The PDK used here is ASAP7 with modified .lib files: the timing, capacitance and power values were changed, while the .lef, .gds and wire RC files are unchanged. All results below are for the modified .lib, and differ from what the original PDK gives.

--- config.mk ---
export PLATFORM = asap7
export DESIGN_NAME = fp_mul_round_pack_flat
export DESIGN_NICKNAME = d
export VERILOG_FILES = /design/src/rtl/fp_mul_round_pack_if.sv /design/src/rtl/fp_mul_round_pack.sv /design/src/flat_wrapper.sv
export SDC_FILE = /design/constraint.sdc
export NUM_CORES = 1
export LEC_CHECK = 0
export BUFFER_PORTS_ARGS = -buffer_cell BUFx2_ASAP7_75t_R
export CORE_MARGIN = 0.75
export CORE_UTILIZATION = 50
export CORNER = TC
export DETAILED_ROUTE_END_ITERATION = 10
export PLACE_DENSITY = 0.77
export SKIP_LAST_GASP = 1
export SLEW_MARGIN = 40
export SYNTH_ARGS = -nofsm -noshare
export SYNTH_HDL_FRONTEND = slang
export SYNTH_SLANG_ARGS = --single-unit
export TC_NLDM_LIB_FILES = /design/modified/asap7sc7p5t_AO_RVT_TT_nldm_211120.lib /design/modified/asap7sc7p5t_INVBUF_RVT_TT_nldm_220122.lib /design/modified/asap7sc7p5t_OA_RVT_TT_nldm_211120.lib /design/modified/asap7sc7p5t_SIMPLE_RVT_TT_nldm_211120.lib /design/modified/asap7sc7p5t_SEQ_RVT_TT_nldm_220123.lib
export TNS_END_PERCENT = 5
--- constraint.sdc ---
# times in ps, capacitances in fF
create_clock -name clk -period 700 [get_ports clk]
set_input_delay 140 -clock clk [delete_from_list [all_inputs] [get_ports clk]]
set_output_delay 140 -clock clk [all_outputs]
set_load 1 [all_outputs]
--- src/rtl/fp_mul_round_pack_if.sv ---
// Status classification shared with the upstream multiplier, and the
// valid/ready bundle between upstream, this stage and writeback.
package float_type;
    typedef enum logic [2:0] {
        VALID,
        NaN,
        positive_infinity,
        negative_infinity,
        OVERFLOW,
        UNDERFLOW
    } type_of_float;
endpackage

interface fp_mul_round_pack_if;
    import float_type::*;

    logic         in_valid;
    logic         in_ready;
    logic [47:0]  prod;
    logic [9:0]   exp_in;
    logic         sign_in;
    type_of_float status;
    logic         out_valid;
    logic         out_ready;
    logic [31:0]  result;
    logic         flag_overflow;
    logic         flag_underflow;
    logic         flag_inexact;
    logic         flag_invalid;

    modport master (
        output in_valid, prod, exp_in, sign_in, status, out_ready,
        input  in_ready, out_valid, result,
               flag_overflow, flag_underflow, flag_inexact, flag_invalid
    );

    modport slave (
        input  in_valid, prod, exp_in, sign_in, status, out_ready,
        output in_ready, out_valid, result,
               flag_overflow, flag_underflow, flag_inexact, flag_invalid
    );
endinterface

--- src/rtl/fp_mul_round_pack.sv ---
// Normalize / round-to-nearest-even / pack stage for a binary32 multiplier.
// Special operands skip normalization but still pass through ROUND for timing.
module fp_mul_round_pack (
    input  logic               clk,
    input  logic               rst,
    fp_mul_round_pack_if.slave bus
);
    import float_type::*;

    typedef enum logic [1:0] {IDLE, NORM, ROUND, OUT} state_t;

    state_t             state_q, state_d;
    logic [47:0]        prod_q, prod_d;
    logic signed [9:0]  exp_q, exp_d;
    logic               sign_q, sign_d;
    logic               byp_q, byp_d;
    logic [31:0]        res_q, res_d;
    // {overflow, underflow, inexact, invalid}
    logic [3:0]         flg_q, flg_d;

    logic [23:0]        mant;
    logic               guard, sticky, rnd_up;
    logic [24:0]        mant_sum;
    logic signed [9:0]  exp_r;
    logic [22:0]        frac_r;
    logic [31:0]        pk_res;
    logic [3:0]         pk_flg;
    logic               unused_hidden;

    always_ff @(posedge clk or posedge rst) begin
        if (rst) begin
            state_q <= IDLE;
            prod_q  <= '0;
            exp_q   <= '0;
            sign_q  <= 1'b0;
            byp_q   <= 1'b0;
            res_q   <= '0;
            flg_q   <= '0;
        end else begin
            state_q <= state_d;
            prod_q  <= prod_d;
            exp_q   <= exp_d;
            sign_q  <= sign_d;
            byp_q   <= byp_d;
            res_q   <= res_d;
            flg_q   <= flg_d;
        end
    end

    // Round and pack from the normalized registers.
    always_comb begin
        mant     = prod_q[46:23];
        guard    = prod_q[22];
        sticky   = |prod_q[21:0];
        rnd_up   = guard & (sticky | mant[0]);
        mant_sum = {1'b0, mant} + {24'h0, rnd_up};
        exp_r    = mant_sum[24] ? exp_q + 10'sd1 : exp_q;
        frac_r   = mant_sum[24] ? 23'h0 : mant_sum[22:0];
        pk_res   = {sign_q, exp_r[7:0], frac_r};
        pk_flg   = {2'b00, guard | sticky, 1'b0};
        if (exp_r >= 10'sd255) begin
            pk_res = {sign_q, 8'hFF, 23'h0};
            pk_flg = 4'b1010;
        end else if (exp_r <= 10'sd0) begin
            pk_res = {sign_q, 31'h0};
            pk_flg = 4'b0110;
        end
    end

    // Hidden bit is implied by the packed format and never stored.
    assign unused_hidden = mant_sum[23];

    always_comb begin
        state_d = state_q;
        prod_d  = prod_q;
        exp_d   = exp_q;
        sign_d  = sign_q;
        byp_d   = byp_q;
        res_d   = res_q;
        flg_d   = flg_q;
        case (state_q)
            IDLE: begin
                if (bus.in_valid) begin
                    prod_d  = bus.prod;
                    exp_d   = bus.exp_in;
                    sign_d  = bus.sign_in;
                    byp_d   = 1'b1;
                    flg_d   = '0;
                    state_d = ROUND;
                    case (bus.status)
                        NaN: begin
                            res_d = 32'h7FC00000;
                            flg_d = 4'b0001;
                        end
                        positive_infinity, negative_infinity:
                            res_d = {bus.sign_in, 8'hFF, 23'h0};
                        OVERFLOW: begin
                            res_d = {bus.sign_in, 8'hFF, 23'h0};
                            flg_d = 4'b1010;
                        end
                        UNDERFLOW: begin
                            res_d = {bus.sign_in, 31'h0};
                            flg_d = 4'b0110;
                        end
                        default: begin
                            if (bus.prod == 48'h0) begin
                                res_d = {bus.sign_in, 31'h0};
                            end else begin
                                byp_d   = 1'b0;
                                state_d = NORM;
                            end
                        end
                    endcase
                end
            end
            NORM: begin
                // Exponent exhaustion wins: ROUND will flush the result.
                if (exp_q <= 10'sd0) begin
                    state_d = ROUND;
                end else if (prod_q[47]) begin
                    prod_d  = {1'b0, prod_q[47:2], prod_q[1] | prod_q[0]};
                    exp_d   = exp_q + 10'sd1;
                    state_d = ROUND;
                end else if (prod_q[46]) begin
                    state_d = ROUND;
                end else begin
                    prod_d = {prod_q[46:0], 1'b0};
                    exp_d  = exp_q - 10'sd1;
                end
            end
            ROUND: begin
                if (!byp_q) begin
                    res_d = pk_res;
                    flg_d = pk_flg;
                end
                state_d = OUT;
            end
            OUT: begin
                if (bus.out_ready) state_d = IDLE;
            end
            default: state_d = IDLE;
        endcase
    end

    assign bus.in_ready       = (state_q == IDLE);
    assign bus.out_valid      = (state_q == OUT);
    assign bus.result         = res_q;
    assign bus.flag_overflow  = flg_q[3];
    assign bus.flag_underflow = flg_q[2];
    assign bus.flag_inexact   = flg_q[1];
    assign bus.flag_invalid   = flg_q[0];
endmodule

--- src/flat_wrapper.sv ---
// flat-port wrapper written by rule: the top's interface ports become plain ports
module fp_mul_round_pack_flat import float_type::*;
  (clk, rst, bus_in_valid, bus_prod, bus_exp_in, bus_sign_in, bus_status, bus_out_ready, bus_in_ready, bus_out_valid, bus_result, bus_flag_overflow, bus_flag_underflow, bus_flag_inexact, bus_flag_invalid);
  fp_mul_round_pack_if bus_i ();
  input  logic clk;
  input  logic rst;
  input wire logic [$bits(bus_i.in_valid)-1:0] bus_in_valid;
  input wire logic [$bits(bus_i.prod)-1:0] bus_prod;
  input wire logic [$bits(bus_i.exp_in)-1:0] bus_exp_in;
  input wire logic [$bits(bus_i.sign_in)-1:0] bus_sign_in;
  input wire logic [$bits(bus_i.status)-1:0] bus_status;
  input wire logic [$bits(bus_i.out_ready)-1:0] bus_out_ready;
  output wire logic [$bits(bus_i.in_ready)-1:0] bus_in_ready;
  output wire logic [$bits(bus_i.out_valid)-1:0] bus_out_valid;
  output wire logic [$bits(bus_i.result)-1:0] bus_result;
  output wire logic [$bits(bus_i.flag_overflow)-1:0] bus_flag_overflow;
  output wire logic [$bits(bus_i.flag_underflow)-1:0] bus_flag_underflow;
  output wire logic [$bits(bus_i.flag_inexact)-1:0] bus_flag_inexact;
  output wire logic [$bits(bus_i.flag_invalid)-1:0] bus_flag_invalid;
  assign bus_i.in_valid = bus_in_valid;
  assign bus_i.prod = bus_prod;
  assign bus_i.exp_in = bus_exp_in;
  assign bus_i.sign_in = bus_sign_in;
  assign bus_i.status = bus_status;
  assign bus_i.out_ready = bus_out_ready;
  assign bus_in_ready = bus_i.in_ready;
  assign bus_out_valid = bus_i.out_valid;
  assign bus_result = bus_i.result;
  assign bus_flag_overflow = bus_i.flag_overflow;
  assign bus_flag_underflow = bus_i.flag_underflow;
  assign bus_flag_inexact = bus_i.flag_inexact;
  assign bus_flag_invalid = bus_i.flag_invalid;
  fp_mul_round_pack u_core (.clk(clk), .rst(rst), .bus(bus_i));
endmodule
--- asap7_excerpts/config.mk ---
# From asap7/config.mk (excerpt)
# The design's config.mk overrides what is set with ?=.
export DONT_USE_CELLS          = *x1p*_ASAP7* *xp*_ASAP7*
export DONT_USE_CELLS          += SDF* ICG*
export MIN_ROUTING_LAYER       ?= M2
export MIN_CLK_ROUTING_LAYER   ?= M4
export MAX_ROUTING_LAYER       ?= M7
--- asap7_excerpts/tech.lef ---
# From asap7/lef/asap7_tech_1x_201209.lef (excerpt)
LAYER M2
  TYPE ROUTING ;
  DIRECTION HORIZONTAL ;
  WIDTH 0.018 ;
  PITCH 0.045 0.036 ;
END M2
LAYER M3
  TYPE ROUTING ;
  DIRECTION VERTICAL ;
  PITCH 0.036 ;
  WIDTH 0.018 ;
END M3
LAYER M4
  TYPE ROUTING ;
  DIRECTION HORIZONTAL ;
  PITCH 0.048 ;
  WIDTH 0.024 ;
END M4
LAYER M5
  TYPE ROUTING ;
  DIRECTION VERTICAL ;
  PITCH 0.048 ;
  WIDTH 0.024 ;
END M5
LAYER M6
  TYPE ROUTING ;
  DIRECTION HORIZONTAL ;
  PITCH 0.064 ;
  WIDTH 0.032 ;
END M6
LAYER M7
  TYPE ROUTING ;
  DIRECTION VERTICAL ;
  PITCH 0.064 ;
  WIDTH 0.032 ;
  TYPE ROUTING ;
  DIRECTION VERTICAL ;
END M7
# From asap7/lef/asap7sc7p5t_28_R_1x_220121a.lef (excerpt)
SITE asap7sc7p5t
  CLASS CORE ;
  SIZE 0.054 BY 0.270 ;
END asap7sc7p5t
--- asap7_excerpts/setRC.tcl ---
# From asap7/setRC.tcl (excerpt)
# kohm/um and fF/um, for estimates until the routed wires are extracted.
set_layer_rc -layer M2 -resistance 4.62311E-02 -capacitance 1.84542E-01
set_layer_rc -layer M3 -resistance 3.63251E-02 -capacitance 1.53955E-01
set_layer_rc -layer M4 -resistance 2.03083E-02 -capacitance 1.89434E-01
set_layer_rc -layer M5 -resistance 1.93005E-02 -capacitance 1.71593E-01
set_layer_rc -layer M6 -resistance 1.18619E-02 -capacitance 1.76146E-01
set_layer_rc -layer M7 -resistance 1.25311E-02 -capacitance 1.47030E-01
set_wire_rc -signal -resistance 3.23151E-02 -capacitance 1.73323E-01
set_wire_rc -clock -resistance 5.13971E-02 -capacitance 1.44549E-01
--- asap7_excerpts/modified/cells.lib ---
/* modified .lib: these are not the original PDK's values */
/* Excerpt of the modified library that the flow read. Cells: for some kinds of gate, the type with
   the most instances after synthesis (run 1). It also covers part of the worst setup path after
   layout (run 1). Delay tables are given for some arcs of that path, cut to the rows and columns
   near its slews and loads. Of an arc's conditions, only those that set its delay on the path are
   kept. Further tables are examples, with their first few index points only. Units and nominal
   conditions, the same in each file, are given once. Everything else is left out. */
/* /design/modified/asap7sc7p5t_AO_RVT_TT_nldm_211120.lib (modified) */
library (asap7sc7p5t_AO_RVT_TT_nldm_211120) {
  delay_model : table_lookup;
  capacitive_load_unit (1,ff);
  leakage_power_unit : "1pW";
  time_unit : "1ps";
  voltage_unit : "1V";
  input_threshold_pct_fall : 50;
  input_threshold_pct_rise : 50;
  nom_voltage : 0.7;
  output_threshold_pct_fall : 50;
  output_threshold_pct_rise : 50;
  slew_lower_threshold_pct_fall : 10;
  slew_lower_threshold_pct_rise : 10;
  slew_upper_threshold_pct_fall : 90;
  slew_upper_threshold_pct_rise : 90;
  lu_table_template (delay_template_7x7_x1) {
    variable_1 : input_net_transition;
    variable_2 : total_output_net_capacitance;
  }
  power_lut_template (power_template_7x7_x1) {
    variable_1 : input_transition_time;
    variable_2 : total_output_net_capacitance;
  }
  cell (AO21x1_ASAP7_75t_R) {
    area : 0.08748;
    pin (Y) {
      direction : output;
      function : "(A1 * A2) + (B)";
      timing () {
        related_pin : "A1";
        timing_sense : positive_unate;
        timing_type : combinational;
        cell_fall (delay_template_7x7_x1) {
          index_1 ("10, 20");
          index_2 ("0.72, 1.44");
          values ( \
            "20.3218, 23.2418", \
            "23.4502, 26.3589" \
          );
        }
      }
    }
    pin (A1) {
      direction : input;
      capacitance : 0.533784;
      rise_capacitance : 0.533784;
      fall_capacitance : 0.52558;
    }
    pin (A2) {
      direction : input;
      capacitance : 0.547219;
      rise_capacitance : 0.547219;
      fall_capacitance : 0.546826;
    }
    pin (B) {
      direction : input;
      capacitance : 0.547908;
      rise_capacitance : 0.54193;
      fall_capacitance : 0.547908;
    }
  }
  cell (AOI21x1_ASAP7_75t_R) {
    area : 0.11664;
    leakage_power () {
      value : 182.821;
    }
    pin (Y) {
      direction : output;
      function : "(!A1 * !B) + (!A2 * !B)";
      internal_power () {
        related_pin : "B";
        when : "(!A1 * !A2)";
        rise_power (power_template_7x7_x1) {
          index_1 ("5, 10, 20");
          index_2 ("0.36, 0.72");
          values ( \
            "0.423607, 0.430199", \
            "0.414013, 0.422211", \
            "0.413575, 0.413474" \
          );
        }
      }
    }
    pin (A1) {
      direction : input;
      capacitance : 1.06802;
      rise_capacitance : 1.05488;
      fall_capacitance : 1.06802;
    }
    pin (A2) {
      direction : input;
      capacitance : 0.924757;
      rise_capacitance : 0.924757;
      fall_capacitance : 0.923966;
    }
    pin (B) {
      direction : input;
      capacitance : 1.089;
      rise_capacitance : 1.089;
      fall_capacitance : 1.0871;
    }
  }
}
/* /design/modified/asap7sc7p5t_INVBUF_RVT_TT_nldm_220122.lib (modified) */
library (asap7sc7p5t_INVBUF_RVT_TT_nldm_211120) {
  lu_table_template (delay_template_7x7_x1) {
    variable_1 : input_net_transition;
    variable_2 : total_output_net_capacitance;
  }
  cell (BUFx2_ASAP7_75t_R) {
    area : 0.0729;
    leakage_power () {
      value : 120.055;
    }
    pin (Y) {
      direction : output;
      function : "A";
      timing () {
        related_pin : "A";
        timing_sense : positive_unate;
        timing_type : combinational;
        cell_rise (delay_template_7x7_x1) {
          index_1 ("5, 10, 20");
          index_2 ("1.44, 2.88");
          values ( \
            "11.9974, 14.3463", \
            "13.2567, 15.5563", \
            "15.5454, 17.8605" \
          );
        }
      }
    }
    pin (A) {
      direction : input;
      capacitance : 0.577021;
      rise_capacitance : 0.577021;
      fall_capacitance : 0.576968;
    }
  }
  cell (INVx1_ASAP7_75t_R) {
    area : 0.04374;
    leakage_power () {
      value : 65.9949;
    }
    pin (Y) {
      direction : output;
      function : "!A";
      timing () {
        related_pin : "A";
        timing_sense : negative_unate;
        timing_type : combinational;
        cell_rise (delay_template_7x7_x1) {
          index_1 ("5, 10");
          index_2 ("0.72, 1.44, 2.88");
          values ( \
            "4.55872, 6.49523, 10.2798", \
            "5.74158, 7.66649, 11.4265" \
          );
        }
      }
    }
    pin (A) {
      direction : input;
      capacitance : 0.619928;
      rise_capacitance : 0.619928;
      fall_capacitance : 0.619647;
    }
  }
}
/* /design/modified/asap7sc7p5t_OA_RVT_TT_nldm_211120.lib (modified) */
library (asap7sc7p5t_OA_RVT_TT_nldm_211120) {
  lu_table_template (delay_template_7x7_x1) {
    variable_1 : input_net_transition;
    variable_2 : total_output_net_capacitance;
  }
  power_lut_template (power_template_7x7_x1) {
    variable_1 : input_transition_time;
    variable_2 : total_output_net_capacitance;
  }
  cell (OA211x2_ASAP7_75t_R) {
    area : 0.11664;
    leakage_power () {
      value : 166.368;
    }
    pin (Y) {
      direction : output;
      function : "(A1 * B * C) + (A2 * B * C)";
      timing () {
        related_pin : "B";
        timing_sense : positive_unate;
        timing_type : combinational;
        when : "(A1 * A2 * C)";
        cell_fall (delay_template_7x7_x1) {
          index_1 ("80, 160");
          index_2 ("1.44, 2.88");
          values ( \
            "58.5747, 62.4508", \
            "78.7331, 83.1308" \
          );
        }
      }
      internal_power () {
        related_pin : "C";
        when : "(!A1 * A2 * B)";
        rise_power (power_template_7x7_x1) {
          index_1 ("5, 10, 20");
          index_2 ("1.44, 2.88, 5.76");
          values ( \
            "0.229888, 0.237439, 0.247087", \
            "0.22748, 0.235202, 0.245512", \
            "0.225766, 0.232895, 0.242585" \
          );
        }
      }
    }
    pin (A1) {
      direction : input;
      capacitance : 0.571068;
      rise_capacitance : 0.565254;
      fall_capacitance : 0.571068;
    }
    pin (A2) {
      direction : input;
      capacitance : 0.604782;
      rise_capacitance : 0.604482;
      fall_capacitance : 0.604782;
    }
    pin (B) {
      direction : input;
      capacitance : 0.46076;
      rise_capacitance : 0.46076;
      fall_capacitance : 0.453432;
    }
    pin (C) {
      direction : input;
      capacitance : 0.473211;
      rise_capacitance : 0.473211;
      fall_capacitance : 0.463152;
    }
  }
}
/* /design/modified/asap7sc7p5t_SIMPLE_RVT_TT_nldm_211120.lib (modified) */
library (asap7sc7p5t_SIMPLE_RVT_TT_nldm_211120) {
  lu_table_template (delay_template_7x7_x1) {
    variable_1 : input_net_transition;
    variable_2 : total_output_net_capacitance;
  }
  cell (AND2x2_ASAP7_75t_R) {
    area : 0.08748;
    leakage_power () {
      value : 133.31;
    }
    pin (Y) {
      direction : output;
      function : "(A * B)";
      timing () {
        related_pin : "A";
        timing_sense : positive_unate;
        timing_type : combinational;
        cell_rise (delay_template_7x7_x1) {
          index_1 ("5, 10");
          index_2 ("1.44, 2.88");
          values ( \
            "22.5648, 26.7258", \
            "23.9714, 28.1198" \
          );
        }
      }
    }
    pin (A) {
      direction : input;
      capacitance : 0.492993;
      rise_capacitance : 0.492993;
      fall_capacitance : 0.479505;
    }
    pin (B) {
      direction : input;
      capacitance : 0.536848;
      rise_capacitance : 0.536546;
      fall_capacitance : 0.536848;
    }
  }
  cell (NAND2x1_ASAP7_75t_R) {
    area : 0.08748;
    leakage_power () {
      value : 86.6737;
    }
    pin (Y) {
      direction : output;
      function : "(!A) + (!B)";
      timing () {
        related_pin : "A";
        timing_sense : negative_unate;
        timing_type : combinational;
        cell_rise (delay_template_7x7_x1) {
          index_1 ("5, 10");
          index_2 ("0.72, 1.44, 2.88");
          values ( \
            "10.1696, 13.0745, 18.7403", \
            "11.8506, 14.8509, 20.4979" \
          );
        }
      }
    }
    pin (A) {
      direction : input;
      capacitance : 1.02979;
      rise_capacitance : 1.02979;
      fall_capacitance : 0.99213;
    }
    pin (B) {
      direction : input;
      capacitance : 1.02994;
      rise_capacitance : 1.0284;
      fall_capacitance : 1.02994;
    }
  }
  cell (NOR2x1_ASAP7_75t_R) {
    area : 0.08748;
    leakage_power () {
      value : 113.247;
    }
    pin (Y) {
      direction : output;
      function : "(!A * !B)";
      timing () {
        related_pin : "A";
        timing_sense : negative_unate;
        timing_type : combinational;
        cell_rise (delay_template_7x7_x1) {
          index_1 ("5, 10, 20");
          index_2 ("0.72, 1.44");
          values ( \
            "7.21701, 9.39869", \
            "8.38622, 10.5851", \
            "10.2426, 12.6894" \
          );
        }
      }
    }
    pin (A) {
      direction : input;
      capacitance : 1.1015;
      rise_capacitance : 1.06012;
      fall_capacitance : 1.1015;
    }
    pin (B) {
      direction : input;
      capacitance : 1.1189;
      rise_capacitance : 1.1189;
      fall_capacitance : 1.11618;
    }
  }
  cell (OR3x1_ASAP7_75t_R) {
    area : 0.08748;
    leakage_power () {
      value : 142.253;
    }
    pin (Y) {
      direction : output;
      function : "(A) + (B) + (C)";
    }
    pin (A) {
      direction : input;
      capacitance : 0.668405;
      rise_capacitance : 0.668405;
      fall_capacitance : 0.666036;
    }
    pin (B) {
      direction : input;
      capacitance : 0.62496;
      rise_capacitance : 0.61217;
      fall_capacitance : 0.62496;
    }
    pin (C) {
      direction : input;
      capacitance : 0.625283;
      rise_capacitance : 0.611299;
      fall_capacitance : 0.625283;
    }
  }
  cell (OR5x1_ASAP7_75t_R) {
    area : 0.11664;
    pin (Y) {
      direction : output;
      function : "(A) + (B) + (C) + (D) + (E)";
      timing () {
        related_pin : "D";
        timing_sense : positive_unate;
        timing_type : combinational;
        cell_fall (delay_template_7x7_x1) {
          index_1 ("20, 40, 80, 160");
          index_2 ("1.44, 2.88, 5.76, 11.52, 23.04, 46.08");
          values ( \
            "45.5642, 51.8968, 62.2133, 80.0901, 113.291, 178.391", \
            "48.6635, 54.9776, 65.2953, 83.1832, 116.369, 181.5", \
            "53.5147, 59.9752, 70.4081, 88.3433, 121.57, 186.693", \
            "60.4569, 67.1324, 77.8375, 96.1063, 129.714, 194.903" \
          );
        }
      }
    }
    pin (A) {
      direction : input;
      capacitance : 0.583827;
      rise_capacitance : 0.583827;
      fall_capacitance : 0.582286;
    }
    pin (B) {
      direction : input;
      capacitance : 0.530724;
      rise_capacitance : 0.517716;
      fall_capacitance : 0.530724;
    }
    pin (C) {
      direction : input;
      capacitance : 0.528847;
      rise_capacitance : 0.515466;
      fall_capacitance : 0.528847;
    }
    pin (D) {
      direction : input;
      capacitance : 0.529559;
      rise_capacitance : 0.516456;
      fall_capacitance : 0.529559;
    }
    pin (E) {
      direction : input;
      capacitance : 0.571717;
      rise_capacitance : 0.557665;
      fall_capacitance : 0.571717;
    }
  }
  cell (TIEHIx1_ASAP7_75t_R) {
    area : 0.04374;
    leakage_power () {
      value : 0.745308;
    }
    pin (H) {
      direction : output;
      function : "1";
    }
  }
  cell (XNOR2x1_ASAP7_75t_R) {
    area : 0.17496;
    pin (Y) {
      direction : output;
      function : "(A * B) + (!A * !B)";
      timing () {
        related_pin : "B";
        timing_sense : positive_unate;
        timing_type : combinational;
        when : "A";
        cell_fall (delay_template_7x7_x1) {
          index_1 ("20, 40");
          index_2 ("1.44, 2.88");
          values ( \
            "29.1399, 34.2982", \
            "35.9195, 41.1837" \
          );
        }
      }
    }
    pin (A) {
      direction : input;
      capacitance : 1.45878;
      rise_capacitance : 1.42691;
      fall_capacitance : 1.45878;
    }
    pin (B) {
      direction : input;
      capacitance : 1.4557;
      rise_capacitance : 1.44522;
      fall_capacitance : 1.4557;
    }
  }
  cell (XOR2x2_ASAP7_75t_R) {
    area : 0.16038;
    leakage_power () {
      value : 234.509;
    }
    pin (Y) {
      direction : output;
      function : "(A * !B) + (!A * B)";
    }
    pin (A) {
      direction : input;
      capacitance : 0.884004;
      rise_capacitance : 0.805581;
      fall_capacitance : 0.884004;
    }
    pin (B) {
      direction : input;
      capacitance : 0.93315;
      rise_capacitance : 0.93315;
      fall_capacitance : 0.925764;
    }
  }
}
/* /design/modified/asap7sc7p5t_SEQ_RVT_TT_nldm_220123.lib (modified) */
library (asap7sc7p5t_SEQ_RVT_TT_nldm_220123) {
  lu_table_template (delay_template_7x7) {
    variable_1 : input_net_transition;
    variable_2 : total_output_net_capacitance;
  }
  power_lut_template (passive_power_template_7x1) {
    variable_1 : input_transition_time;
  }
  cell (DFFASRHQNx1_ASAP7_75t_R) {
    area : 0.37908;
    leakage_power () {
      value : 253.928;
    }
    pin (QN) {
      direction : output;
      function : "IQN";
      timing () {
        related_pin : "CLK";
        timing_sense : non_unate;
        timing_type : rising_edge;
        cell_fall (delay_template_7x7) {
          index_1 ("10, 20");
          index_2 ("5.76, 11.52");
          values ( \
            "98.8494, 124.793", \
            "102.885, 128.831" \
          );
        }
      }
    }
    pin (CLK) {
      direction : input;
      capacitance : 0.416609;
      rise_capacitance : 0.416609;
      fall_capacitance : 0.414986;
      internal_power () {
        when : "(!D * !RESETN * !SETN * !QN)";
        rise_power (passive_power_template_7x1) {
          index_1 ("5, 10, 20");
          values ( \
            "0.397851, 0.393521, 0.38625" \
          );
        }
      }
    }
    pin (D) {
      direction : input;
      capacitance : 0.505511;
      rise_capacitance : 0.505511;
      fall_capacitance : 0.50288;
    }
    pin (RESETN) {
      direction : input;
      capacitance : 0.665811;
      rise_capacitance : 0.665811;
      fall_capacitance : 0.663592;
    }
    pin (SETN) {
      direction : input;
      capacitance : 0.971505;
      rise_capacitance : 0.969516;
      fall_capacitance : 0.971505;
    }
    ff (IQN,IQNN) {
      clear : "!SETN";
      clocked_on : "CLK";
      next_state : "!D";
      preset : "!RESETN";
    }
  }
}
Results with the modified .lib:
# [Use of the excerpt's cells after synthesis (run 1)]
[synth_cell_usage] lib_cell="DFFASRHQNx1" n=98 area_um2=37.150
[synth_cell_usage] lib_cell="NAND2x1" n=60 area_um2=5.249
[synth_cell_usage] lib_cell="BUFx2" n=59 area_um2=4.301
[synth_cell_usage] lib_cell="OA211x2" n=57 area_um2=6.648
[synth_cell_usage] lib_cell="INVx1" n=55 area_um2=2.406
[synth_cell_usage] lib_cell="AOI21x1" n=54 area_um2=6.299
[synth_cell_usage] lib_cell="OR3x1" n=30 area_um2=2.624
[synth_cell_usage] lib_cell="AO21x1" n=24 area_um2=2.100
[synth_cell_usage] lib_cell="XOR2x2" n=16 area_um2=2.566
[synth_cell_usage] lib_cell="AND2x2" n=16 area_um2=1.400
[synth_cell_usage] lib_cell="NOR2x1" n=16 area_um2=1.400
[synth_cell_usage] lib_cell="OR5x1" n=11 area_um2=1.283
[synth_cell_usage] lib_cell="XNOR2x1" n=2 area_um2=0.350
[synth_cell_usage] lib_cell="TIEHIx1" n=1 area_um2=0.044
[synth_cell_usage] lib_cell="other types (24)" n=225 area_um2=27.148
[synth_cell_usage] lib_cell="all cells" n=724 area_um2=100.966

# [Slew, load and delay along the final worst setup path (run 1)]
# Loads are pin plus wire capacitance. Wire resistance can move a delay away from a plain table lookup.
[layout_launch] kind="flip-flop to flip-flop" launch_clock_arrival_ps=44.8
[layout_path_arcs] lib_cell="DFFASRHQNx1" arc="CLK->QN" edges="rise->fall" input_wire_delay_ps=0.0 in_slew_ps=19.2 fanout=8 load_cap_fF=7.44 arc_delay_ps=109.7
[layout_path_arcs] lib_cell="OR5x1" arc="A->Y" edges="fall->fall" input_wire_delay_ps=1.3 in_slew_ps=84.0 fanout=5 load_cap_fF=4.19 arc_delay_ps=62.7
[layout_path_arcs] lib_cell="OR3x1" arc="B->Y" edges="fall->fall" input_wire_delay_ps=0.2 in_slew_ps=37.6 fanout=10 load_cap_fF=9.57 arc_delay_ps=58.0
[layout_path_arcs] lib_cell="OR5x1" arc="D->Y" edges="fall->fall" input_wire_delay_ps=1.5 in_slew_ps=65.9 fanout=2 load_cap_fF=2.06 arc_delay_ps=54.5
[layout_path_arcs] lib_cell="XNOR2x1" arc="B->Y" edges="fall->fall" input_wire_delay_ps=0.1 in_slew_ps=24.3 fanout=3 load_cap_fF=2.05 arc_delay_ps=32.7
[layout_path_arcs] lib_cell="OR5x1" arc="D->Y" edges="fall->fall" input_wire_delay_ps=0.1 in_slew_ps=38.0 fanout=25 load_cap_fF=16.29 arc_delay_ps=93.4
[layout_path_arcs] lib_cell="OA211x2" arc="B->Y" edges="fall->fall" input_wire_delay_ps=2.0 in_slew_ps=112.9 fanout=1 load_cap_fF=0.68 arc_delay_ps=64.7
[layout_path_arcs] lib_cell="AO21x1" arc="A1->Y" edges="fall->fall" input_wire_delay_ps=0.1 in_slew_ps=14.9 fanout=1 load_cap_fF=0.56 arc_delay_ps=21.2
[layout_path_end] t_arrival_ps=546.9 t_required_ps=741.0 path_slack_ps=194.1

Results with the modified .lib:
==> results of run 1 <==
state kept, by name, indices dropped and copies added, names as in the netlist:
signal	cells
u_core.byp_q	1
u_core.exp_q	10
u_core.sign_q	1
u_core.prod_q	48
u_core.flg_q	4
u_core.bus.result	32
u_core.state_q	2
cells in the final DEF (no fill, tap or decap), drive strengths merged, types with 2 or more instances in the layout:
master / instances
OR5: 11
NOR3: 3
OA211: 57
AND3: 13
AND2: 16
AND4: 7
NAND2: 60
BUF: 124
AO21: 24
DFFASRHQN: 98
OA22: 45
AOI21: 54
AO22: 5
AND5: 3
OA21: 18
INV: 60
XNOR2: 10
OR3: 31
OR4: 22
AO221: 2
OR2: 12
OAI22: 3
XOR2: 16
AOI22: 11
OAI21: 17
AO32: 23
TIEHI: 98
NOR2: 16
power groups by stage:
stage	sequential [uW]	combinational (uW)	clock (uW)
2_1_floorplan	464	660	0
3_3_place_gp	516	647	0
3_5_place_dp	515	657	0
4_1_cts	507	658	87.0
5_1_grt	516	698	92.3
6_report	509	671	86.2
worst max path at each step:
stage,end,slack [ps],from,cells past startpoint
global placement,u_core.exp_q[7],192,u_core.exp_q[0],7
finish,u_core.bus.result[22],194,u_core.prod_q[22],7
floorplan,u_core.bus.result[0],286,bus_prod[47],9
CTS,u_core.prod_q[2],189,u_core.exp_q[0],7
global route,u_core.bus.result[22],179,u_core.prod_q[22],7
detailed placement,u_core.prod_q[44],186,u_core.exp_q[0],7
cell families (layout without fill, tap and decap cells):
group / after synthesis / count (layout) / share of synthesized area
AOI/OAI and AO/OA: 264 / 264 / 0.319
buffers and inverters: 140 / 185 / 0.0913
xor gates and xnor gates: 26 / 26 / 0.0416
other: 1 / 98 / 0.000433
and+or+nand+nor: 195 / 195 / 0.180
DFF: 98 / 98 / 0.368
metrics by stage:
step | setup slack (ps) | std cells | area [um2] | total power [uW]
3_5_place_dp | 186 | 952 | 110 | 1170
2_1_floorplan | 286 | 821 | 105 | 1120
4_1_cts | 189 | 967 | 112 | 1250
3_3_place_gp | 192 | 949 | 110 | 1160
5_1_grt | 179 | 970 | 112 | 1310
6_report | 194 | 970 | 112 | 1270
cell type report:
cell class | count | area [um2] | area share
clock buffers | 9 | 0.919 | 0.00817
repair buffers | 115 | 9.26 | 0.0824
clock inverters | 6 | 0.787 | 0.00700
multi-input cells | 485 | 54.6 | 0.485
inverters | 55 | 2.42 | 0.0215
flip-flops and latches | 98 | 37.1 | 0.330
tie cells | 98 | 4.29 | 0.0381
well taps | 104 | 3.03 | 0.0270
worst max-delay path, cell delays in order, from the launching register on:
cell         delay, ps
DFFASRHQNx1        110
OR5x1               63
OR3x1               58
OR5x1               54
XNOR2x1             33
OR5x1               93
OA211x2             65
AO21x1              21
routing by layer:
layer	wire, um	vias up
M6	3	0
M2	762	4176
M7	0	-
M3	1040	586
M4	273	64
M5	52	2
M1	-	2798
==> metrics.md, run 1 <==
| Metric | Value |
|---|---|
| Run status | complete, no violations |
| Row count | 52 |
| Fillers | 1,101 |
| Die width | 15.7 um |
| Clk_skew | 4.68 ps |
| CTS buffer count | 9 |
| Final Hold Fails | 0 |
| ANT nets after route | 0 |
| Syn. warnings | 1 |
| Worst setup path class | register to register |
| Area of the core | 199 um2 |
| Drt initial violations | 304 |
| Setup bufs post-CTS | 0 |
| Vias | 7,626 |
| Worst R2R End | u_core.bus.result[22] |
| CTS tree | built |
| Root buf cell | BUFx4 |
| HPWL Detailed | 1550 um |
| Pwr Density | 11,300 nW/um2 |
| Most common cell in the netlist | DFFASRHQNx1 |
| Net Sw Frac | 0.364 |
| Clk pin slew, worst setup/hold paths | 22 ps |
| Post-Route WL | 2140 um |
| Synth Flop Type | DFFASRHQNx1 |
| Vias/cell | 7.86 |
| Layout Area Growth over Synthesis | 11.3% |
| DRC Markers | 0 |
| Post-Syn Area | 101 um2 |
| Period utilization | 0.723 |
| Area leader, netlist | DFFASRHQNx1 |
| Initial Util | 0.506 |
| Final core area utilization | 0.564 |
| 1st-pass router iterations | 5 |
| Worst Path Required | 741 ps |
| CTS sink count | 98 |
| GRT M2 Usage | 0.258 |
| Nets | 928 |
| Fmax achieved | 1980 MHz |
| GRT busiest layer | M2 |
| Critical path startpoint category | register |
| Die area | 247 um2 |
| I/O pin total | 104 |
| Setup TNS | 0 ps |
| Cells on worst reg2reg path | 7 |
| Post-synth top area share | 0.368 |
| Htree depth | 3 |
| Reg power frac | 0.402 |
| Slew @ Worst Pin | 166 ps |
| Worst hold path type | register to register |
| All-Layer GR Usage | 0.106 |
| Share of layout cells above drive strength 1 | 0.355 |
| Yosys cell types | 38 |
| Clock share of power | 0.068 |
| Worst vdd ir | 2.77 mV |
| Sw power | 460 uW |
| M4 Usage GRT | 0.0224 |
| Synth Area per Inst | 0.139 um2 |
| Synth Register Bits | 98 |
| Gate Count Post-Synth | 724 |
| List of most frequent post-synthesis cells | DFFASRHQNx1 (98), NAND2x1 (60), BUFx2 (59) |
| GRT overflow | 0 |
| FFs w/ async S/R, synth | 1.00 |
| Reg2reg start | u_core.prod_q[22] |
| Worst path arrival time | 547 ps |
| Die boundary height | 15.7 um |
| Largest net degree at the start of global routing | 106 |
| Longest Clk Path Bufs | 2 |
| Hold Slack | 64.9 ps |
| First-pass GRT wire length | 3390 um |
| Hold path start | u_core.bus.result[30] |
| Final setup fails | 0 |
| RSZ-0062 raised after global routing | false |
| Worst-Skew Late Latency | 47 ps |
| Hold Path Stages | 1 |
| Comb pwr share | 0.530 |
| Diodes inserted | 0 |
| IO Port Bufs | 103 |
| WL per Instance | 2.20 um |
| Static leakage | 0.0811 uW |
| Sequential-to-total area share from yosys stat | 0.368 |
| Minimum clock period | 506 ps |
| CTS Hold Bufs | 0 |
| GPL Wtd Cong | 0.576 |
| CP Capture Type | register |
| GR Util M3 | 0.212 |
| Vias in the first global route | 6,849 |
| Slew Viols, Final | 0 |
| Pint | 806 uW |
| FF-to-FF setup slack | 194 ps |
| Max cap viols | 0 |
| Slew HR | 0.481 |
| Crit path max fanout | 25 |
| Largest cells by area after synthesis | DFFASRHQNx1 (37%), OA211x2 (6.6%), OA22x2 (6.5%) |
| End of the worst hold path | u_core.bus.result[30] |
| Cts repair resizes | 0 |
(Power assumes the default switching activity.)
==> inputs of run 2 (changes only) <==
--- a/config.mk
+++ b/config.mk
@@ -5,12 +5,13 @@
 export SDC_FILE = /design/constraint.sdc
 export NUM_CORES = 1
 export LEC_CHECK = 0
+export ABC_AREA = 1
 export BUFFER_PORTS_ARGS = -buffer_cell BUFx2_ASAP7_75t_R
 export CORE_MARGIN = 0.75
 export CORE_UTILIZATION = 50
 export CORNER = TC
 export DETAILED_ROUTE_END_ITERATION = 10
-export PLACE_DENSITY = 0.77
+export PLACE_DENSITY = 0.79
 export SKIP_LAST_GASP = 1
 export SLEW_MARGIN = 40
 export SYNTH_ARGS = -nofsm -noshare
==> constraint.sdc (replaced) <==
# times in ps, capacitances in fF
create_clock -name clk -period 420 [get_ports clk]
set_input_delay 84 -clock clk [delete_from_list [all_inputs] [get_ports clk]]
set_output_delay 84 -clock clk [all_outputs]
set_load 1 [all_outputs]
Results with the modified .lib:
==> run 2 against run 1 <==
Compared with the run above:
- sequential power increased by 50%
- count of clock-buffer cells in the layout up 3
- via count is 5.4% higher
- synthesized cell count up 24%
- fmax up 24%
- power grew 88%
- critical path type unchanged
==> metrics.md, run 2 <==
| Metric | Value |
|---|---|
| Row count | 54 (+3.8%) |
| WL per Instance | 1.77 um (-20%) |
| First-pass GRT wire length | 3500 um (+3.1%) |
| Worst hold path type | primary input to async pin |
| Die area | 268 um2 (+8.4%) |
| Commonest non-fill, non-tap cells in the layout | NOR2x1 (258), INVx1 (140), BUFx2 (104) |
| Root buf cell | BUFx4 |
| Post-DP Area | 124 um2 (+13%) |
| Reg2reg start | u_core.exp_q[1] |
| Largest net degree at the start of global routing | 99 (-6.6%) |
| Clk_skew | 3.73 ps (-0.947 ps) |
| Period utilization | 0.970 (+0.248) |
| Most common cell after layout, fill and taps aside | NOR2x1 |
| Initial Util | 0.510 (+0.00347) |
| Longest Clk Path Bufs | 2 (unchanged) |
| Worst setup path class | register to register |
| Adder-cell share of the synthesized area | 0 (unchanged) |
| Post-Route WL | 2140 um (+0.14%) |
| GPL Wtd Cong | 0.583 (+1.3%) |
| Simple-Gate Fraction of Synth Area | 0.394 (+0.214) |
| Synth Register Bits | 98 (unchanged) |
| Die width | 16.4 um (+4.1%) |
| Pwr Density | 18,800 nW/um2 (+67%) |
| Crit path max fanout | 56 (+120%) |
| Sequential-to-total area share from yosys stat | 0.337 (-0.0314) |
| Die boundary height | 16.4 um (+4.1%) |
| DRC Markers | 0 (unchanged) |
| IO Port Bufs | 103 (unchanged) |
| Critical path startpoint category | register |
| Largest cells by area after synthesis | DFFASRHQNx1 (34%), NOR2x1 (20%), AO221x1 (5.9%) |
| FFs w/ async S/R, synth | 1.00 (unchanged) |
| CTS Hold Bufs | 0 (unchanged) |
| Area leader, netlist | DFFASRHQNx1 |
| List of most frequent post-synthesis cells | NOR2x1 (258), INVx1 (141), DFFASRHQNx1 (98) |
| Setup TNS | 0 ps (unchanged) |
| Diodes inserted | 0 (unchanged) |
| Nets | 1,162 (+25%) |
| Max cap viols | 0 (unchanged) |
| CTS tree | built |
| Compound-Gate Fraction of Synth Area | 0.164 (-0.155) |
| Fin cells | 1,209 (+25%) |
| Fillers | 1,169 (+6.2%) |
| Clk pin slew, worst setup/hold paths | 22 ps (about the same) |
| Worst path arrival time | 434 ps (-113 ps) |
| Gate Count Post-Synth | 897 (+24%) |
| Worst vdd ir | 6.43 mV (+130%) |
| RSZ-0062 raised after global routing | false |
| Post-synth top area share | 0.337 (-0.0314) |
| CTS buffer count | 9 (unchanged) |
| Worst Path Required | 447 ps (-294 ps) |
| All-Layer GR Usage | 0.101 (-0.00505) |
| Area of the core | 217 um2 (+8.6%) |
| Layout Area Growth over Synthesis | 14.5% |
| Run status | complete, no violations |
| Synth Flop Type | DFFASRHQNx1 |
| XOR/XNOR share of the synthesized area | 0.0131 (-0.0285) |
| HPWL Detailed | 1660 um (+6.9%) |
| Dpl cells | 1,193 (+25%) |
| Htree depth | 3 (unchanged) |
| CTS sink count | 98 (unchanged) |
| CP startpoint | u_core.exp_q[1] |
| Share of layout cells above drive strength 1 | 0.212 (-0.143) |
| Slew @ Worst Pin | 151 ps (-14.8 ps) |
| Vias | 8,036 (+5.4%) |
| Total power | 2380 uW (+88%) |
| Largest family of logic cells by synthesized area | simple AND/OR/NAND/NOR gates |
| Post-Syn Area | 110 um2 (+9.3%) |
| Final core area utilization | 0.584 (+0.0200) |
| Worst-Skew Late Latency | 47 ps (about the same) |
| Vias in the first global route | 7,360 (+7.5%) |
| Final Hold Fails | 0 (unchanged) |
| CP Capture Type | register |
| Max reg flops | 48 (unchanged) |
| Vias/cell | 6.65 (-15%) |
| Slew HR | 0.527 (+0.0461) |
| I/O pin total | 104 (unchanged) |
| Syn. warnings | 1 (unchanged) |
| Minimum clock period | 408 ps (-98.3 ps) |
| GRT overflow | 0 (unchanged) |
| Post-route cell area | 126 um2 (+12%) |
| Most common cell in the netlist | NOR2x1 |
| Fmax achieved | 2450 MHz (+24%) |
| Area of the multi-input gates | 63.1 um2 (+16%) |
| Cts repair resizes | 0 (unchanged) |
| Setup bufs post-CTS | 0 (unchanged) |
| Yosys cell types | 35 (-7.9%) |
| Drt initial violations | 274 (-9.9%) |
| Most flops, register | u_core.prod_q |
| Synth Area per Inst | 0.123 um2 (-12%) |
| ANT nets after route | 0 (unchanged) |
| Slew Viols, Final | 0 (unchanged) |
| Final setup fails | 0 (unchanged) |
| Register area | 37.1 um2 (unchanged) |
| 1st-pass router iterations | 4 (-1) |
| Static leakage | 0.0886 uW (+9.2%) |
==> run 2: cell count changes after synthesis, moves of 33 or more <==
cell	previous run	this run
INVx1	55	141
OA22x2	45	0
OA211x2	57	2
NOR2x1	16	258
BUFx2	59	26
AO221x1	2	45
==> run 2: metrics by stage <==
step | worst slack [ps] | hold slack (ps)
after floorplan | 23.0 | 65.0
after global placement | 31.7 | 66.7
after detailed placement | 21.9 | 67.1
after CTS | 21.8 | 44.8
after global routing | 2.09 | 37.6
final | 12.4 | 40.1
==> run 2: where the power goes <==
group | total (uW) | leakage (uW) | switching (uW) | internal (uW)
registers | 761 | 0.0151 | 81.0 | 680
clock network | 174 | 0.00253 | 96.5 | 77.7
logic | 1440 | 0.0709 | 835 | 606
==> run 2: worst max-delay path: stages (launching register included) <==
cell         delay [ps]
DFFASRHQNx1          68
BUFx3                20
INVx2                10
NOR2x2               12
AND3x1               29
INVx1                 9
NOR2x1               13
INVx1                10
NOR2x1               12
NAND2x1              16
NOR2x1               19
AND2x4               32
NOR3x1               17
OAI21x1              23
BUFx6f               34
NOR2x1               22
NOR2x1               10
==> run 2: path summary, 6_finish.rpt <==
kind                                         endpoint  depth (start not counted)  slack (ps)
worst max-delay path                 u_core.prod_q[5]                         16          12
worst min-delay path            u_core.bus.result[12]                          3          40
worst max register to register       u_core.prod_q[5]                         16          12
worst min register to register        u_core.flg_q[0]                          3          66
max in group asynchronous           u_core.prod_q[15]                          3         326
min in group clk                    u_core.prod_q[47]                          3          49
==> run 2: layout make-up <==
| type | instances | area share |
|---|---|---|
| Multi-Input combinational cell | 612 | 0.499 |
| Sequential cell | 98 | 0.294 |
| Timing Repair Buffer | 131 | 0.0811 |
| Inverter | 146 | 0.0512 |
| Tie cell | 98 | 0.0339 |
| Tap cell | 108 | 0.0249 |
| Clock buffer | 12 | 0.0129 |
| Clock inverter | 4 | 0.00311 |
==> run 2: kinds of logic (layout without fill, tap and decap cells) <==
kind of cell / Yosys count / count (layout)
and+or+nand+nor: 458 / 458
xor gates and xnor gates: 9 / 9
buffers and inverters: 186 / 293
AOI/OAI and AO/OA: 145 / 145
DFF: 98 / 98
other: 1 / 98
==> run 2: routing by layer <==
metal  track usage  up-vias  routed length (um)
M1               -     3172                   -
M3           0.195      501                1030
M7               0        -                   0
M5          0.0239        0                  46
M6               0        0                   0
M4          0.0215       48                 221
M2           0.255     4315                 843
==> inputs of run 3 (changes only) <==
--- a/config.mk
+++ b/config.mk
@@ -11,6 +11,7 @@
 export CORE_UTILIZATION = 50
 export CORNER = TC
 export DETAILED_ROUTE_END_ITERATION = 10
+export MAX_ROUTING_LAYER = M5
 export PLACE_DENSITY = 0.79
 export SKIP_LAST_GASP = 1
 export SLEW_MARGIN = 40
Results with the modified .lib:
==> run 3 against run 2 <==
Compared with the run above:
- cell count barely moved
- via count fell by 0.90%
- clock skew fell by 0.49 ps
- non-clock buffer count did not move
- sequential share of layout area barely moved
- fmax rose by 1.1%
- critical path depth did not move
- critical endpoint is now u_core.prod_q[2]
==> metrics.md, run 3 (synthesis gave the netlist of run 2 again) <==
| Metric | Value |
|---|---|
| Kind of cell adding the most delay to the critical path | simple AND/OR/NAND/NOR gates |
| DRC Markers | 0 (unchanged) |
| Fmax achieved | 2480 MHz (+1.1%) |
| Cts repair resizes | 0 (unchanged) |
| Run status | complete, no violations |
| CTS sink count | 98 (unchanged) |
| Crit path max fanout | 56 (unchanged) |
| Post-DP Area | 124 um2 (unchanged) |
| Final Hold Fails | 0 (unchanged) |
| Hold Slack | 35.4 ps (-4.69 ps) |
| Worst-Skew Late Latency | 46 ps (about the same) |
| Htree depth | 3 (unchanged) |
| Worst path max stage delay | 68 ps (about the same) |
| Vias in the first global route | 7,199 (-2.2%) |
| Die boundary height | 16.4 um (unchanged) |
| GRT overflow | 0 (unchanged) |
| Die width | 16.4 um (unchanged) |
| Clk_skew | 3.24 ps (-0.488 ps) |
| RSZ-0062 raised after global routing | false |
| Fillers | 1,176 (+0.60%) |
| 1st-pass router iterations | 5 (+1) |
| Initial Util | 0.510 (unchanged) |
| Final core area utilization | 0.583 (-0.000673) |
| Worst R2R End | u_core.prod_q[2] |
| Post-route cell area | 126 um2 (-0.12%) |
| CTS tree | built |
| Minimum clock period | 403 ps (-4.33 ps) |
| Longest Clk Path Bufs | 2 (unchanged) |
| Layout Area Growth over Synthesis | 14.4% |
| Net Sw Frac | 0.425 (-0.000933) |
| Share of layout cells above drive strength 1 | 0.211 (-0.000717) |
| Reg2reg start | u_core.exp_q[0] |
| Max reg flops | 48 (unchanged) |
| FF-to-FF setup slack | 17 ps (+4 ps) |
| Top cell by count, worst path | NOR2x1 |
| Setup bufs post-CTS | 0 (unchanged) |
| Sw power | 1010 uW (-0.66%) |
| Drt initial violations | 233 (-15%) |
| Diodes inserted | 0 (unchanged) |
| IO Port Bufs | 103 (unchanged) |
| Area of the core | 217 um2 (unchanged) |
| Worst path arrival time | 429 ps (-5 ps) |
| Vias/cell | 6.59 (-0.81%) |
| HPWL Detailed | 1640 um (-1.0%) |
| Largest net degree at the start of global routing | 99 (unchanged) |
| Period utilization | 0.960 (-0.0103) |
| Final setup fails | 0 (unchanged) |
| Slew Viols, Final | 0 (unchanged) |
| Nets | 1,162 (unchanged) |
| All-Layer GR Usage | 0.130 (+0.0288) |
| Pint | 1360 uW (-0.28%) |
| CTS buffer count | 9 (unchanged) |
| Most common cell after layout, fill and taps aside | NOR2x1 |
| I/O pin total | 104 (unchanged) |
| Worst Path Required | 446 ps (about the same) |
| CP startpoint | u_core.exp_q[0] |
| Comb pwr share | 0.607 (about the same) |
| Worst vdd ir | 6.37 mV (-0.93%) |
| Slowest stage cell, crit path | DFFASRHQNx1 |
| Clock share of power | 0.071 (-0.002) |
| CP Capture Type | register |
| Setup TNS | 0 ps (unchanged) |
| Vias | 7,964 (-0.90%) |
| Slew HR | 0.463 (-0.0642) |
| Critical path startpoint category | register |
| ANT nets after route | 0 (unchanged) |
| Row count | 54 (unchanged) |
| Post-Route WL | 2120 um (-1.0%) |
| Crit-path cells | BUFx3 -> INVx2 -> NOR2x2 -> AND3x1 -> INVx1 -> NOR2x1 -> INVx1 -> NOR2x1 -> NAND2x1 -> NOR2x1 -> AND2x4 -> NOR3x1 -> OAI21x1 -> BUFx6f -> NOR2x1 -> NOR2x1 |
| WL per Instance | 1.75 um (-0.95%) |
| Die area | 268 um2 (unchanged) |
| Slew @ Worst Pin | 172 ps (+20.5 ps) |
| Worst hold path type | primary input to async pin |
| Max cap viols | 0 (unchanged) |
| Pwr Density | 18,700 nW/um2 (-0.33%) |
| Clk pin slew, worst setup/hold paths | 20 ps (-2 ps) |
| Cells on worst reg2reg path | 16 (unchanged) |
| GPL Wtd Cong | 0.631 (+8.1%) |
| Commonest non-fill, non-tap cells in the layout | NOR2x1 (258), INVx1 (140), BUFx2 (103) |
| Most flops, register | u_core.prod_q |
| Root buf cell | BUFx4 |
| Worst setup path class | register to register |
| CP Buf/Inv Count | 5 (unchanged) |
| CTS Hold Bufs | 0 (unchanged) |
| First-pass GRT wire length | 3460 um (-1.0%) |
| Static leakage | 0.0884 uW (-0.25%) |
| Reg power frac | 0.322 (+0.002) |
[run 3: changes by cell type in the layout (fill, tap and decap cells not counted), sizes merged]
cell	previous run	this run
BUF	143	142
[run 3: final cells by class]
| class | count | area [um2] | area share |
|---|---|---|---|
| Clock buffer | 11 | 1.56 | 0.0124 |
| Clock inverter | 4 | 0.321 | 0.00254 |
| Inverter | 146 | 6.47 | 0.0513 |
| Multi-Input combinational cell | 612 | 63.1 | 0.499 |
| Sequential cell | 98 | 37.1 | 0.294 |
| Tap cell | 108 | 3.15 | 0.0249 |
| Tie cell | 98 | 4.29 | 0.0340 |
| Timing Repair Buffer | 131 | 10.2 | 0.0812 |
[run 3: power groups by stage]
stage	logic, uW	clock network [uW]	registers [uW]
after floorplan	1270	0	777
after global placement	1430	0	771
after detailed placement	1440	0	774
after CTS	1440	168	762
after global routing	1510	177	769
final	1440	167	762
[run 3: per-stage QoR]
stage          total power, uW  instances  worst slack [ps]
2_1_floorplan             2050        994              23.0
3_3_place_gp              2200       1193              31.4
3_5_place_dp              2210       1193              20.8
4_1_cts                   2370       1208              22.1
5_1_grt                   2450       1208              1.83
6_report                  2370       1208              16.7
[run 3: layer usage]
layer  vias to the layer above  global-route usage  routed length, um
M4                          51              0.0205                239
M3                         493               0.191               1000
M5                           0              0.0222                 46
M2                        4250               0.255                830
M6                           0                   -                  0
M1                        3170                   -                  -
M7                           -                   -                  0
[run 3: worst max path at each step]
stage                                 end  slack (ps)  cells past startpoint
floorplan           u_core.bus.result[14]          23                     13
global placement    u_core.bus.result[16]          31                     15
detailed placement  u_core.bus.result[16]          21                     15
CTS                 u_core.bus.result[17]          22                     15
global route            u_core.prod_q[34]           2                     16
finish                   u_core.prod_q[2]          17                     16
[run 3: worst min-delay path: stages]
cell and delay, ps:
BUFx2 11, INVx2 4, BUFx6f 20
